--- config.mk ---
export PLATFORM = ihp-sg13g2
export DESIGN_NAME = ps2_hex_entry
export DESIGN_NICKNAME = d
export VERILOG_FILES = /design/src/rtl/ps2_pkg.sv /design/src/rtl/ps2_rx.sv /design/src/rtl/ps2_hex_entry.sv
export SDC_FILE = /design/constraint.sdc
export NUM_CORES = 1
export LEC_CHECK = 0
export ABC_AREA = 1
export BUFFER_PORTS_ARGS = -buffer_cell sg13g2_buf_2
export CAP_MARGIN = 20
export CORE_MARGIN = 20
export CORE_UTILIZATION = 54
export DETAILED_ROUTE_END_ITERATION = 12
export PLACE_DENSITY = 0.77
export SETUP_SLACK_MARGIN = 0.1
export SYNTH_ARGS = -nofsm -noshare
export SYNTH_HDL_FRONTEND = slang
export SYNTH_HIERARCHICAL = 1
export SYNTH_SLANG_ARGS = --single-unit
--- constraint.sdc ---
create_clock -name clk -period 1.3 [get_ports clk]
set_input_delay 0.195 -clock clk [delete_from_list [all_inputs] [get_ports clk]]
set_output_delay 0.195 -clock clk [all_outputs]
set_load 0.03 [all_outputs]
--- src/rtl/ps2_pkg.sv ---
// rtl/ps2_pkg.sv - shared scan codes, receiver states and hex-key decode for the PS/2 hex entry block
package ps2_pkg;

  localparam int TIMEOUT_CYCLES_DEFAULT = 50000;

  localparam logic [7:0] SC_EXTENDED  = 8'hE0;
  localparam logic [7:0] SC_BREAK     = 8'hF0;
  localparam logic [7:0] SC_ENTER     = 8'h5A;
  localparam logic [7:0] SC_BACKSPACE = 8'h66;

  localparam logic [7:0] SC_0 = 8'h45;
  localparam logic [7:0] SC_1 = 8'h16;
  localparam logic [7:0] SC_2 = 8'h1E;
  localparam logic [7:0] SC_3 = 8'h26;
  localparam logic [7:0] SC_4 = 8'h25;
  localparam logic [7:0] SC_5 = 8'h2E;
  localparam logic [7:0] SC_6 = 8'h36;
  localparam logic [7:0] SC_7 = 8'h3D;
  localparam logic [7:0] SC_8 = 8'h3E;
  localparam logic [7:0] SC_9 = 8'h46;
  localparam logic [7:0] SC_A = 8'h1C;
  localparam logic [7:0] SC_B = 8'h32;
  localparam logic [7:0] SC_C = 8'h21;
  localparam logic [7:0] SC_D = 8'h23;
  localparam logic [7:0] SC_E = 8'h24;
  localparam logic [7:0] SC_F = 8'h2B;

  typedef enum logic [1:0] {
    RX_IDLE   = 2'd0,
    RX_DATA   = 2'd1,
    RX_PARITY = 2'd2,
    RX_STOP   = 2'd3
  } rx_state_t;

  typedef struct packed {
    logic       hit;
    logic [3:0] nibble;
  } hex_key_t;

  function automatic hex_key_t hex_decode(input logic [7:0] code);
    hex_key_t k;
    k.hit    = 1'b1;
    k.nibble = 4'h0;
    case (code)
      SC_0:    k.nibble = 4'h0;
      SC_1:    k.nibble = 4'h1;
      SC_2:    k.nibble = 4'h2;
      SC_3:    k.nibble = 4'h3;
      SC_4:    k.nibble = 4'h4;
      SC_5:    k.nibble = 4'h5;
      SC_6:    k.nibble = 4'h6;
      SC_7:    k.nibble = 4'h7;
      SC_8:    k.nibble = 4'h8;
      SC_9:    k.nibble = 4'h9;
      SC_A:    k.nibble = 4'hA;
      SC_B:    k.nibble = 4'hB;
      SC_C:    k.nibble = 4'hC;
      SC_D:    k.nibble = 4'hD;
      SC_E:    k.nibble = 4'hE;
      SC_F:    k.nibble = 4'hF;
      default: k.hit    = 1'b0;
    endcase
    return k;
  endfunction

endpackage

--- src/rtl/ps2_rx.sv ---
// rtl/ps2_rx.sv - PS/2 frame receiver: synchronizers, falling-edge detect, framing FSM, inter-edge timeout
module ps2_rx
  import ps2_pkg::*;
#(
  parameter int TIMEOUT_CYCLES = TIMEOUT_CYCLES_DEFAULT
) (
  input  logic       clk,
  input  logic       reset,
  input  logic       ps2_clk,
  input  logic       ps2_data,
  output logic [7:0] data_byte,
  output logic       byte_strobe,
  output logic       error
);

  localparam int TW = $clog2(TIMEOUT_CYCLES + 1);

  logic clk_s1, clk_s2, clk_prev;
  logic data_s1, data_s2;
  logic fall;

  rx_state_t state, state_n;
  logic [2:0]    bit_cnt, bit_cnt_n;
  logic [7:0]    shift, shift_n;
  logic          par, par_n;
  logic [TW-1:0] tmo, tmo_n;
  logic          strobe_n, err_n;

  always_ff @(posedge clk) begin
    if (!reset) begin
      clk_s1   <= 1'b1;
      clk_s2   <= 1'b1;
      clk_prev <= 1'b1;
      data_s1  <= 1'b1;
      data_s2  <= 1'b1;
    end else begin
      clk_s1   <= ps2_clk;
      clk_s2   <= clk_s1;
      clk_prev <= clk_s2;
      data_s1  <= ps2_data;
      data_s2  <= data_s1;
    end
  end

  assign fall = clk_prev & ~clk_s2;

  always_ff @(posedge clk) begin
    if (!reset) begin
      state       <= RX_IDLE;
      bit_cnt     <= 3'd0;
      shift       <= 8'h00;
      par         <= 1'b0;
      tmo         <= '0;
      byte_strobe <= 1'b0;
      error       <= 1'b0;
    end else begin
      state       <= state_n;
      bit_cnt     <= bit_cnt_n;
      shift       <= shift_n;
      par         <= par_n;
      tmo         <= tmo_n;
      byte_strobe <= strobe_n;
      error       <= err_n;
    end
  end

  always_comb begin
    state_n   = state;
    bit_cnt_n = bit_cnt;
    shift_n   = shift;
    par_n     = par;
    strobe_n  = 1'b0;
    err_n     = 1'b0;
    tmo_n     = (state == RX_IDLE || fall) ? '0 : tmo + TW'(1);

    case (state)
      RX_IDLE: begin
        if (fall && !data_s2) begin
          state_n   = RX_DATA;
          bit_cnt_n = 3'd0;
          par_n     = 1'b0;
        end
      end
      RX_DATA: begin
        if (fall) begin
          shift_n   = {data_s2, shift[7:1]};
          par_n     = par ^ data_s2;
          bit_cnt_n = bit_cnt + 3'd1;
          if (bit_cnt == 3'd7) state_n = RX_PARITY;
        end
      end
      RX_PARITY: begin
        if (fall) begin
          par_n   = par ^ data_s2;
          state_n = RX_STOP;
        end
      end
      RX_STOP: begin
        if (fall) begin
          state_n = RX_IDLE;
          // par now covers data plus parity bit; a good frame has an odd total
          if (data_s2 && par) strobe_n = 1'b1;
          else                err_n    = 1'b1;
        end
      end
      default: state_n = RX_IDLE;
    endcase

    if (state != RX_IDLE && !fall && tmo == TW'(TIMEOUT_CYCLES - 1)) begin
      state_n = RX_IDLE;
      err_n   = 1'b1;
      tmo_n   = '0;
    end
  end

  assign data_byte = shift;

endmodule

--- src/rtl/ps2_hex_entry.sv ---
// rtl/ps2_hex_entry.sv - PS/2 keyboard hex operand entry: digits, backspace and enter build a 16-bit value
module ps2_hex_entry
  import ps2_pkg::*;
#(
  parameter int TIMEOUT_CYCLES = TIMEOUT_CYCLES_DEFAULT
) (
  input  logic        clk,
  input  logic        reset,
  input  logic        ps2_clk,
  input  logic        ps2_data,
  output logic [15:0] value,
  output logic        value_valid,
  output logic [2:0]  digit_count,
  output logic        frame_error
);

  logic [7:0]  rx_byte;
  logic        rx_strobe;
  logic        rx_error;
  logic [15:0] entry;
  logic        break_pending;
  hex_key_t    key;

  ps2_rx #(
    .TIMEOUT_CYCLES(TIMEOUT_CYCLES)
  ) u_rx (
    .clk        (clk),
    .reset      (reset),
    .ps2_clk    (ps2_clk),
    .ps2_data   (ps2_data),
    .data_byte  (rx_byte),
    .byte_strobe(rx_strobe),
    .error      (rx_error)
  );

  assign key         = hex_decode(rx_byte);
  assign frame_error = rx_error;

  always_ff @(posedge clk) begin
    if (!reset) begin
      value         <= 16'h0000;
      value_valid   <= 1'b0;
      digit_count   <= 3'd0;
      entry         <= 16'h0000;
      break_pending <= 1'b0;
    end else begin
      value_valid <= 1'b0;
      if (rx_strobe) begin
        // E0 is transparent so keypad keys decode like their main-block twins
        if (rx_byte == SC_EXTENDED) begin
          break_pending <= break_pending;
        end else if (rx_byte == SC_BREAK) begin
          break_pending <= 1'b1;
        end else if (break_pending) begin
          break_pending <= 1'b0;
        end else if (key.hit) begin
          entry <= {entry[11:0], key.nibble};
          if (digit_count != 3'd4) digit_count <= digit_count + 3'd1;
        end else if (rx_byte == SC_BACKSPACE) begin
          entry <= entry >> 4;
          if (digit_count != 3'd0) digit_count <= digit_count - 3'd1;
        end else if (rx_byte == SC_ENTER && digit_count != 3'd0) begin
          value       <= entry;
          value_valid <= 1'b1;
          entry       <= 16'h0000;
          digit_count <= 3'd0;
        end
      end
    end
  end

endmodule

[Word-level counts from Yosys, hierarchy flattened]
Index checks and enable logic that the tools add are counted.
Operators by class
  add/subtract/negate cells: 4
  multipliers: 0
  div/mod/pow operators: 0
  magnitude comparators: 0
  eq/ne operators: 34
  shift operators: 0
  multiplexer cells: 29
  bitwise gates (word level): 10
  reductions and logical operators: 28
Operators by type and width (count)
  8-bit by 6-bit == test with 1-bit output, second input constant: 11
  4-bit one-hot mux with 15 select lines: 1
  16-bit 2-to-1 mux: 3
  8-bit by 7-bit == test with 1-bit output, second input constant: 4
  8-bit by 5-bit == test with 1-bit output, second input constant: 3
  3-bit 2-to-1 mux: 7
  16-bit by 1-bit adder with 16-bit output, second input constant: 1
  16-bit == test, second input constant: 1
  8-bit == test, second input constant: 2
  16-bit OR reduction: 1
  7-bit AND reduction: 2
  2-bit by 1-bit != test with 1-bit output, second input constant: 6
  1-bit 2-to-1 mux: 10
  2-bit 2-to-1 mux: 5
  5-bit AND reduction: 2
  3-bit AND reduction: 3
  1-bit inverter: 8
  2-bit one-hot mux with 4 select lines: 1
  7-bit OR reduction: 1
  3-bit by 1-bit adder with 3-bit output, second input constant: 2
  3-bit one-hot mux with 2 select lines: 1
  2-bit nonzero test: 3
  3-bit nonzero test: 2
  1-bit logical AND: 5
  other kinds (16): 20
Word-level totals
  bits in registers: 74
  bits in latches: 0
  RAM bits: 0
  memory bits (read-only): 0
  input bits: 4
  output and inout port bits: 21
  logic and storage cells: 122
  memories kept: 0

[Depth between registers and ports, before layout]
Gate-level depths: netlist of the first run.
  depth after elaboration: 6
  depth in mapped cells: 15
  depth with buffers taken out: 15

[Hierarchy]
Netlist of the first run, hierarchy kept.
By module, submodules not included
  ps2_hex_entry: times used 1, cells an instance 316, area an instance 4167.3 um2, sequential area each 1812.6 um2
  ps2_rx: times used 1, cells an instance 176, area an instance 2961.1 um2, sequential area each 1812.6 um2

[Worst setup path after synthesis of the first run]
OpenSTA, ideal clock, no wires.
  kind: register to register
  from: register u_rx.tmo[0]
  to: register u_rx.tmo[15]
  library setup time: 0.119 ns
  data arrival time: 1.157 ns
  required time: 1.181 ns
  setup slack: 0.024 ns
  stages on the path, launching flop included: 10
  buffers on the path: 0
  period minus slack after synthesis: 1.276 ns
  path through: dfrbpq_1 -> nand2_2 -> nor3_2 -> nand4_1 -> nor3_2 -> nand3_1 -> nor3_2 -> nand2_2 -> nand2b_2 -> nor2b_2
Between the ends
  word-level cells in the longest chain between the ends: 3
  elaborated cells on any way between the ends: 4
  those cells by class: add/sub: 1; eq/ne: 1; reduce/logical: 2
Ends and longest elaborated chain
  start: declaration: RTL line ps2_rx.sv:26  | logic [TW-1:0] tmo, tmo_n;
  start signal: assignment: RTL line ps2_rx.sv:61  | tmo <= tmo_n;
  branches (longest 3 deep; another with 16-bit by 1-bit adder with 16-bit output)
Several ways; the timed one is not identified.
A chain may end at the register's enable or synchronous reset.

[Final worst setup path of the first run]
  from: register u_rx.shift[0], in the netlist u_rx/data_byte[0]
  to: register digit_count[0]
Between the ends
  word-level cells in the longest chain between the ends: 5
  elaborated cells on any way between the ends: 31
  those cells by class: eq/ne: 22; mux: 3; bitwise: 2; reduce/logical: 4
Ends and longest elaborated chain
  start: declaration: RTL line ps2_rx.sv:24  | logic [7:0] shift, shift_n;
  start signal: assignment: RTL line ps2_rx.sv:59  | shift <= shift_n;
  8-bit by 6-bit == test with 1-bit output, or another cell as far along: RTL line ps2_pkg.sv:44  | case (code)
  16-bit OR reduction (no source line)
  1-bit 2-to-1 mux: RTL line ps2_pkg.sv:44
  3-bit by 2-bit != test with 1-bit output (no source line), or another cell as far along
  7-bit AND reduction (no source line)
  end signal: assignment: RTL line ps2_hex_entry.sv:58  | if (digit_count != 3'd4) digit_count <= digit_count + 3'd1;
  end signal: assignment: RTL line ps2_hex_entry.sv:61  | if (digit_count != 3'd0) digit_count <= digit_count - 3'd1;
  end: declaration: RTL line ps2_hex_entry.sv:13  | output logic [2:0] digit_count,
Parallel ways exist; a longest one is shown, timed or not.

==> run metrics, run 1 <==
DRT iter0 DRCs=312; WP data required=1.50 ns; drt pass-1 iters=4; Ports=25; startpoint type of the worst setup path=flip-flop; Placement Cell Area=between 8000 and 9000 um2; initial antenna violation count=0; area fraction of the dominant cell type after synthesis=0.5086; CP max-delay cell=dfrbpq_2; RD Place Congestion=0.4772; Max VDD drop=6.083 mV; clk_skew=0.004479 ns; DRT Wirelength=12,940 um; Clock Latency Late Sink=0.33 ns; Yosys cell types=29; non-filler cells, final=680; pin count of the biggest net entering global routing=17; Hold Fails Final Rpt=0; status=complete, but fails checks; Worst Setup End Kind=flip-flop; cell row count=29; Max FO, Critical Path=6; Slowest Stage Delay on Critical Path=approximately 0.22 ns; number of vias per cell=5.421; measured slew at the worst slew-check pin=0.2468 ns; max-fanout violation count=1; P_int=4109 uW; Layout Area Growth over Synthesis=28.10%; Clock power frac=0.345; nets=671; Core Area=12,580 um2; clock-pin slew on the worst setup and hold paths=0.03 ns; Mapped Area=approximately 7000 um2; Die Area=around 24,000 um2; clock buffers created by TritonCTS=17; DR WL/cell=19.03 um; mean post-synth cell area=about 14 um2; final core occ=0.7262; max_cap viols=0; clock sinks=74; Gate Count Post-Synth=492; minimum clock period=~1.5 ns; Max Transition Viols Final=0; Worst Hold Class=input port to flip-flop; Seq pwr share=0.639; ant diodes=0; Slew headroom=0.9016; share of post-route cells with drive strength above 1=0.2574; Psw=705.5 uW; n_taps=0; antenna-violating nets left=0; grt ovf=0; post-DP HPWL=9300 um; crit path kind=flip-flop to flip-flop; PwrDens=527.2 nW/um2; Design Power=4814 uW; CTS tree=done; CP cell instances=inv_4 > nand2_2 > nor2_2 > nand2_2 > nand2_2 > inv_2 > nand2_2 > nor2_2 > nand3_1 > buf_1 > buf_1 > buf_1 > buf_1 > inv_2 > nor3_2 > nor2_1 > nor2_1; placed instance count=614; Root Buffer=buf_4; first-pass GRT wire length=21,290 um; filler cell count=576; top post-synthesis cells by area=dfrbpq_1 (51%), nor2_1 (7.7%), a21oi_1 (6.5%); Final WS setup=-0.1551 ns; maximum clock path buffer count=2; Max Clk Rate=a little under 0.7 GHz; leakage power=0.2692 uW; residual DRC count=0; fin crit share=1.119; Die Y=roughly 150 um; failing checks=fanout limit, setup timing; register area share after synthesis=0.5086; final hold slack=0.02835 ns; Net Sw Frac=0.1465; post-route cell area=9132 um2; RSZ-0062 raised after global routing=true; logic gate share of total power=0.016; Synth area leader=dfrbpq_1; Critical Path AT=1.65 ns; Synthesis Warnings=4; Finish-stage setup viols=19; total vias in the final route=around 3,700; starting density of the core=0.5669; CTS H-tree lvls=4; port buffer count=24; Yosys reg bits=74; chip width=154.9 um; GRT Resource Usage Total=0.07612; vias in the first global route=between 3,000 and 4,000
layer usage:
layer   global-route usage  routed length [um]
Metal5                   0                   0
Metal4            0.003468                 787
Metal3              0.1009                4725
Metal2              0.2150                7430
state kept, by name (all words and copies together), names as in the netlist:
| signal | count |
|---|---|
| break_pending | 1 |
| digit_count | 3 |
| entry | 16 |
| u_rx/bit_cnt | 3 |
| u_rx/byte_strobe | 1 |
| u_rx/clk_prev | 1 |
| u_rx/clk_s1 | 1 |
| u_rx/clk_s2 | 1 |
| u_rx/data_byte | 8 |
| u_rx/data_s1 | 1 |
| u_rx/data_s2 | 1 |
| u_rx/error | 1 |
| u_rx/par | 1 |
| u_rx/state | 2 |
| u_rx/tmo | 16 |
| value | 16 |
| value_valid | 1 |
critical path: cells and delay by family, from the launching register on:
family | cells | cell delay, ns
and+or+nand+nor | 10 | 0.69
DFF | 1 | 0.22
buffers and inverters | 7 | 0.38
final cells by class:
type,count,area (um2),area share
clock buffers,26,457.2,0.05007
inverters,65,382.8,0.04192
multi-input cells,336,3164,0.3465
flip-flops and latches,74,3645,0.3992
repair buffers,99,912.6,0.09994
clock inverters,6,32.66,0.003576
tie cells,74,537.1,0.05881
worst paths after layout:
check        cells after the start                     endpoint                            from  slack, ns
min                              2      u_rx/data_s1$_SDFF_PN1_                        ps2_data       0.03
max reg2reg                     17  digit_count[0]$_SDFFE_PN0P_  u_rx/data_byte[0]$_SDFFE_PN0P_      -0.16
max                             17  digit_count[0]$_SDFFE_PN0P_  u_rx/data_byte[0]$_SDFFE_PN0P_      -0.16
min reg2reg                      1       u_rx/clk_s2$_SDFF_PN1_          u_rx/clk_s1$_SDFF_PN1_       0.27
cell usage in the layout, fill, tap and decap left out:
master,count
nor2b_1,4
inv_4,1
dfrbpq_1,63
a21oi_2,13
nand2_1,48
nor2b_2,2
a22oi_1,10
nor3_1,15
nand2_2,40
nand2b_2,1
nor4_1,4
a21oi_1,42
nand3_1,12
buf_4,3
nand2b_1,5
inv_1,57
xnor2_1,3
tiehi,74
buf_1,63
nand4_1,4
inv_2,13
o21ai_1,38
dfrbpq_2,11
and2_1,2
a221oi_1,1
nor2_2,24
buf_8,23
nor2_1,60
nor3_2,8
buf_2,36
power groups by stage:
stage	combinational (uW)	sequential (uW)	clock, uW
after floorplan	54.9	3110	0
after global placement	67.7	3110	0
after detailed placement	69.1	3110	0
after CTS	70.5	3080	1690
after global routing	91.4	3070	1790
final	78.9	3080	1660
logic make-up (layout without fill, tap and decap cells):
family,count (synthesis),in the layout,synth area share
DFF,74,74,0.5086
and+or+nand+nor,229,229,0.2729
xor gates and xnor gates,3,3,0.006109
other,2,74,0.002036
buffers and inverters,80,196,0.07178
AOI/OAI and AO/OA,104,104,0.1387
Yosys cell counts:
| master | n |
|---|---|
| nor2_1 | 76 |
| dfrbpq_1 | 74 |
| a221oi_1 | 1 |
| nor2b_2 | 1 |
| nand2_1 | 59 |
| nor3_1 | 20 |
| tiehi | 2 |
| nor3_2 | 3 |
| a22oi_1 | 10 |
| nor2b_1 | 5 |
| nor2_2 | 8 |
| nand2_2 | 29 |
| nand2b_1 | 5 |
| inv_2 | 8 |
| nor4_1 | 4 |
| and2_1 | 2 |
| a21oi_2 | 4 |
| buf_8 | 1 |
| buf_4 | 1 |
| xnor2_1 | 3 |
| a21oi_1 | 51 |
| nand3_1 | 12 |
| o21ai_1 | 38 |
| nand2b_2 | 1 |
| nand4_1 | 4 |
| buf_2 | 3 |
| inv_1 | 56 |
| inv_4 | 1 |
| buf_1 | 10 |
stage by stage:
stage | setup TNS (ns) | worst slack, ns
2_1_floorplan | 0 | 0.03404
3_3_place_gp | -0.02982 | -0.01446
3_5_place_dp | -1.216 | -0.09931
4_1_cts | -0.02172 | -0.007689
5_1_grt | -5.357 | -0.2831
6_report | -1.634 | -0.1551
what timing repair did:
action	4_1_cts	5_1_grt
resized for setup	46	26
setup endpoints to repair	42	54
hold buffers	0	0
endpoints found under the hold margin	0	0
pin swaps	13	11
setup buffers	21	13
No activity file was read; power rests on OpenSTA's default activity.
==> run 2: changes to the inputs <==
CORE_ASPECT_RATIO = 0.8   (was unset)
==> run 2 against run 1 <==
The run still ends with fanout limit, setup timing unresolved. Global-route usage grew 0.35 points. Non-clock buffer count grew 38. Cell area grew 3.6%. Combinational power grew 0.8%. Sequential share of layout area shrank 1.3 points. Sequential power is essentially flat. Fmax grew 3.1%. Clock-buffer cell count is the same. Critical endpoint is now entry[3]$_SDFFE_PN0P_. Largest power group unchanged.
==> run metrics, run 2 (synthesized netlist as in run 1, its figures left out) <==
status=complete, but fails checks; failing checks=fanout limit, setup timing; most frequent cells in the layout=buf_1 (101), tiehi (74), nor2_1 (63); placed instance count=627 (+2.1%); Root Buffer=buf_4; Placement Cell Area=8228 um2 (+1.9%); CTS H-tree lvls=4 (unchanged); number of vias per cell=5.380 (-0.74%); Place WS=-0.09323 ns (+0.006074 ns); cts hold-fix bufs=0 (unchanged); Final WS setup=-0.1120 ns (+0.04309 ns); P_int=4110 uW (about the same); Max Clk Rate=0.7082 GHz (+3.1%); R2R depth=14 (-3); drt pass-1 iters=5 (+1); register-to-register setup slack=-0.11 ns (+0.04 ns); leakage power=0.2538 uW (-5.7%); clock-pin slew on the worst setup and hold paths=0.03 ns (about the same); Die Y=142.8 um (-7.8%); chip width=168.5 um (+8.8%); Psw=701.4 uW (-0.59%); port buffer count=24 (unchanged); Reg2Reg Launch Point=u_rx/data_byte[0]$_SDFFE_PN0P_; Max Transition Viols Final=0 (unchanged); biggest regs=entry: 16 flops, u_rx/tmo: 16 flops, value: 16 flops; Critical Path AT=1.63 ns (-0.02 ns); Hold Path End=u_rx/data_s1$_SDFF_PN1_; initial antenna violation count=0 (unchanged); Worst Hold Class=input port to flip-flop; clk_skew=0.006790 ns (+0.002311 ns); RSZ-0062 raised after global routing=true; WP data required=1.51 ns (about the same); wl on Metal2=7574 um (+1.9%); grt ovf=0 (unchanged); Core Area=12,600 um2 (+0.16%); fin crit share=1.086 (-0.03314); share of post-route cells with drive strength above 1=0.2535 (-0.003871); Slew headroom=0.8818 (-0.01974); clock buffers created by TritonCTS=17 (unchanged); Hold Fails Final Rpt=0 (unchanged); RD Place Congestion=0.4809 (+0.78%); measured slew at the worst slew-check pin=0.2963 ns (+0.04951 ns); PwrDens=508.7 nW/um2 (-3.5%); total vias in the final route=3,863 (+4.8%); crit path kind=flip-flop to flip-flop; starting density of the core=0.5660 (-0.0008983); Ports=25 (unchanged); Metal3 routed WL=5533 um (+17%); Clock Latency Late Sink=0.34 ns (about the same); Design Power=4812 uW (about the same); n_taps=0 (unchanged); nets=709 (+5.7%); logic gate share of total power=0.017 (about the same); Die Area=24,050 um2 (+0.24%); non-filler cells, final=718 (+5.6%); post-route cell area=9460 um2 (+3.6%); multi-input combinational cell area=3175 um2 (+0.34%); DRT iter0 DRCs=286 (-8.3%); CTS tree=done; filler cell count=559 (-3.0%); Layout Area Growth over Synthesis=32.71%; Finish-stage setup viols=21 (+2); critical register-to-register path endpoint=entry[3]$_SDFFE_PN0P_; most common cell after layout, fill and taps aside=buf_1; Metal4 WL=841 um (+6.9%); Seq pwr share=0.639 (about the same); cell row count=26 (-10%); DR WL/cell=19.43 um (+2.1%); Clock power frac=0.344 (about the same); maximum clock path buffer count=2 (unchanged); hold path depth=2 (unchanged); GRT Resource Usage Total=0.07960 (+0.003479); clock sinks=74 (unchanged); DRT Wirelength=13,950 um (+7.8%); Net Sw Frac=0.1458 (-0.0007865); max-fanout violation count=1 (unchanged); pin count of the biggest net entering global routing=17 (unchanged); first-pass GRT wire length=22,100 um (+3.8%); Sequential Area=3649 um2 (about the same); Max VDD drop=4.696 mV (-23%); final hold slack=0.03139 ns (+0.003036 ns); ant diodes=0 (unchanged); residual DRC count=0 (unchanged); Worst Setup End Kind=flip-flop; Max FO, Critical Path=8 (+2); max_cap viols=0 (unchanged); post-DP HPWL=9671 um (+4.0%); antenna-violating nets left=0 (unchanged); HP Start=ps2_data; startpoint type of the worst setup path=flip-flop; minimum clock period=1.412 ns (-0.04309 ns); vias in the first global route=3,644 (+1.8%)
run 2: repair_timing:
action,4_1_cts,5_1_grt
endpoints found under the hold margin,0,0
resized for setup,42,37
setup buffers,41,18
pin swaps,17,24
endpoints found under the setup margin,42,51
run 2: area by class of cell:
cell class | count | share of cell area
flip-flops and latches | 74 | 0.3857
multi-input cells | 336 | 0.3356
clock buffers | 26 | 0.04833
inverters | 65 | 0.04181
clock inverters | 6 | 0.003452
tie cells | 74 | 0.05677
repair buffers | 137 | 0.1283
run 2: worst max-delay path, cell delays in order (launching register included):
cell      delay [ns]
dfrbpq_2        0.21
inv_4           0.04
nand2_2         0.12
nor2_2          0.11
buf_1           0.10
nand2_1         0.07
nand2_2         0.05
nor2_2          0.05
nand2_2         0.04
nor2_2          0.03
nand3_1         0.04
nand2_2         0.13
buf_8           0.13
o21ai_1         0.12
a21oi_1         0.05
run 2: per-layer routing:
| metal | vias to the layer above | GRT usage | share of wire |
|---|---|---|---|
| Metal5 | - | 0 | 0 |
| Metal4 | 0 | 0 | 0.060 |
| Metal3 | 180 | 0.1143 | 0.40 |
| Metal2 | 1660 | 0.2187 | 0.54 |
| Metal1 | 2023 | - | - |
run 2: how the worst max path moves through the flow:
stage | cells after the start | end | slack (ns) | from
after floorplan | 9 | u_rx/tmo[15]$_SDFF_PP0_ | 0.03 | u_rx/tmo[0]$_SDFF_PP0_
final | 14 | entry[3]$_SDFFE_PN0P_ | -0.11 | u_rx/data_byte[0]$_SDFFE_PN0P_
after detailed placement | 13 | entry[8]$_SDFFE_PN0P_ | -0.09 | u_rx/data_byte[1]$_SDFFE_PN0P_
after CTS | 15 | entry[9]$_SDFFE_PN0P_ | -0.03 | u_rx/data_byte[0]$_SDFFE_PN0P_
after global placement | 7 | value[8]$_SDFFE_PN0P_ | -0.02 | u_rx/data_byte[1]$_SDFFE_PN0P_
after global routing | 14 | entry[3]$_SDFFE_PN0P_ | -0.20 | u_rx/data_byte[3]$_SDFFE_PN0P_
run 2: power groups by stage:
stage	Sequential, uW	Clock [uW]	Combinational [uW]
6_report	3080	1660	79.5
5_1_grt	3070	1770	91.0
4_1_cts	3070	1690	72.2
3_5_place_dp	3110	0	69.7
3_3_place_gp	3110	0	67.9
2_1_floorplan	3110	0	54.9
run 2: per-stage QoR:
| step | utilization | TNS (ns) |
|---|---|---|
| final | 0.7511 | -1.477 |
| after global routing | 0.7511 | -3.486 |
| after floorplan | - | 0 |
| after detailed placement | 0.6533 | -0.9536 |
| after global placement | 0.6533 | -0.06053 |
| after CTS | 0.7286 | -0.3171 |
==> run 3: changes to the inputs <==
BUFFER_PORTS_ARGS = unset   (was -buffer_cell sg13g2_buf_2)
CORE_UTILIZATION = 56   (was 54)
DONT_BUFFER_PORTS = 1   (was unset)
TNS_END_PERCENT = 1   (was unset)
==> run 3 against run 2 <==
The run ends with hold timing, fanout limit, setup timing unresolved. Highest routed layer unchanged. Routed wire length is 13% lower. Fmax is 2.7% higher. Cell count is 10% lower. Largest cell class unchanged.
==> run metrics, run 3 (synthesized netlist as in run 1, its figures left out) <==
Die Y=140.9 um (-1.3%); Ports=25 (unchanged); CTS tree=done; most frequent cells in the layout=tiehi (74), dfrbpq_1 (66), nor2_1 (63); clock sinks=74 (unchanged); Worst Setup End Kind=flip-flop; post-route cell area=8827 um2 (-6.7%); logic gate share of total power=0.014 (-0.003); most common cell after layout, fill and taps aside=tiehi; fin crit share=1.058 (-0.02806); number of vias per cell=5.473 (+1.7%); measured slew at the worst slew-check pin=0.2978 ns (+0.001465 ns); Metal3 routed WL=5209 um (-5.9%); port buffer count=0 (-100%); max-fanout violation count=1 (unchanged); share of post-route cells with drive strength above 1=0.2093 (-0.04418); total vias in the final route=3,530 (-8.6%); clk_skew=0.003277 ns (-0.003513 ns); Clock power frac=0.328 (-0.016); residual DRC count=0 (unchanged); Hold Fails Final Rpt=45 (+45); Max Transition Viols Final=0 (unchanged); Layout Area Growth over Synthesis=23.82%; Psw=638.0 uW (-9.0%); pin count of the biggest net entering global routing=53 (+36); wl on Metal2=6430 um (-15%); drt pass-1 iters=4 (-1); vias in the first global route=3,514 (-3.6%); WP data required=1.51 ns (about the same); Slew headroom=0.8812 (about the same); Placement Cell Area=7916 um2 (-3.8%); biggest regs=entry: 16 flops, u_rx/tmo: 16 flops, value: 16 flops; Critical Path AT=1.59 ns (-0.04 ns); first-pass GRT wire length=19,810 um (-10%); DRT Wirelength=12,130 um (-13%); Clock Latency Late Sink=0.33 ns (about the same); DRT iter0 DRCs=174 (-39%); starting density of the core=0.5998 (+0.03387); ant diodes=0 (unchanged); max_cap viols=0 (unchanged); grt ovf=0 (unchanged); chip width=166.1 um (-1.4%); Metal4 WL=486 um (-42%); status=complete, but fails checks; Max VDD drop=10.27 mV (+120%); clock buffers created by TritonCTS=17 (unchanged); leakage power=0.2419 uW (-4.7%); RD Place Congestion=0.4836 (+0.56%); clock-pin slew on the worst setup and hold paths=0.03 ns (about the same); Net Sw Frac=0.1365 (-0.009255); final core occ=0.7427 (-0.008332); Worst Hold Class=input port to flip-flop; minimum clock period=1.376 ns (-0.03647 ns); Die Area=23,410 um2 (-2.7%); maximum clock path buffer count=2 (unchanged); RSZ-0062 raised after global routing=true; Seq pwr share=0.658 (+0.019); antenna-violating nets left=0 (unchanged); initial antenna violation count=0 (unchanged); cts hold-fix bufs=7 (+7); cell row count=25 (-3.8%); final hold slack=-0.03933 ns (-0.07071 ns); Max Clk Rate=0.7270 GHz (+2.7%); post-DP HPWL=8812 um (-8.9%); nets=645 (-9.0%); Finish-stage setup viols=19 (-9.5%); PwrDens=529.6 nW/um2 (+4.1%); crit path kind=flip-flop to flip-flop; CTS H-tree lvls=4 (unchanged); Max FO, Critical Path=7 (-1); startpoint type of the worst setup path=flip-flop; Final WS setup=-0.07554 ns (+0.03647 ns); P_int=4036 uW (-1.8%); GRT Resource Usage Total=0.07234 (-0.007258); n_taps=0 (unchanged); Core Area=11,880 um2 (-5.6%); DR WL/cell=18.80 um (-3.2%); failing checks=hold timing, fanout limit, setup timing; Root Buffer=buf_4
run 3: changes by cell type in the layout (fill, tap and decap cells not counted), moves of 4 or more:
cell           change
inv_2              -4
inv_1              +6
buf_2             -24
buf_1             -53
dlygate4sd3_1      +7
a21oi_1            +4
a21oi_2            -4
dfrbpq_1           +5
nor3_1             +4
nor3_2             -4
dfrbpq_2           -5
run 3: repair_timing:
action                     in CTS  in global routing
resized for setup              38                 17
cloned                          0                  0
pin swaps                      21                  9
setup endpoints to repair      48                 58
setup buffers                  18                  5
hold endpoints to repair       44                 21
run 3: power groups by stage:
stage	Combinational [uW]	Sequential (uW)	Clock, uW
2_1_floorplan	54.9	3110	0
3_3_place_gp	46.4	3110	0
3_5_place_dp	47.3	3110	0
4_1_cts	59.4	3080	1570
5_1_grt	75.4	3070	1660
6_report	66.5	3080	1530
run 3: final timing paths:
kind                             startpoint                          end  slack [ns]  cells past startpoint
min reg2reg          u_rx/tmo[0]$_SDFF_PP0_       u_rx/tmo[0]$_SDFF_PP0_        0.28                      1
min                                   reset        entry[9]$_SDFFE_PN0P_       -0.04                      2
max reg2reg  u_rx/data_byte[2]$_SDFFE_PN0P_  digit_count[0]$_SDFFE_PN0P_       -0.08                     13
max          u_rx/data_byte[2]$_SDFFE_PN0P_  digit_count[0]$_SDFFE_PN0P_       -0.08                     13
run 3: routing by layer:
| layer | global-route usage | part of all wire | up-vias |
|---|---|---|---|
| Metal5 | 0 | 0 | - |
| Metal4 | 0.0009866 | 0.040 | 0 |
| Metal3 | 0.1149 | 0.43 | 95 |
| Metal2 | 0.1825 | 0.53 | 1561 |
| Metal1 | - | - | 1874 |
run 3: critical path: stages (launching register included):
cell and delay, ns:
dfrbpq_2 0.24, buf_1 0.10, nand2_2 0.07, nor2_2 0.10, buf_1 0.10, nand2_2 0.11, nand3_1 0.11, buf_1 0.09
buf_1 0.06, buf_1 0.06, inv_1 0.04, nor3_2 0.09, nor2_1 0.05, nor2_1 0.06
run 3: stage by stage:
step                      setup WS, ns  cells  hold slack (ns)  TNS (ns)  total power, uW
final                         -0.07554    645         -0.03933   -0.8562             4674
after global routing           -0.1339    645         -0.02265    -2.566             4806
after CTS                     -0.01434    640         -0.02572  -0.09291             4703
after detailed placement      -0.09840    592           0.2657    -1.120             3154
after global placement        -0.05830    592           0.2536   -0.5499             3153
after floorplan                0.02378    564           0.2526         0             3161
run 3: final cells by class:
cell class                      count  area, um2
Tie cell                           74      537.1
Sequential cell                    74       3640
Inverter                           65      377.4
Clock buffer                       17      391.9
Multi-Input combinational cell    336       3128
Fill cell                         537       3057
Timing Repair Buffer               73      720.3
Clock inverter                      6      32.66
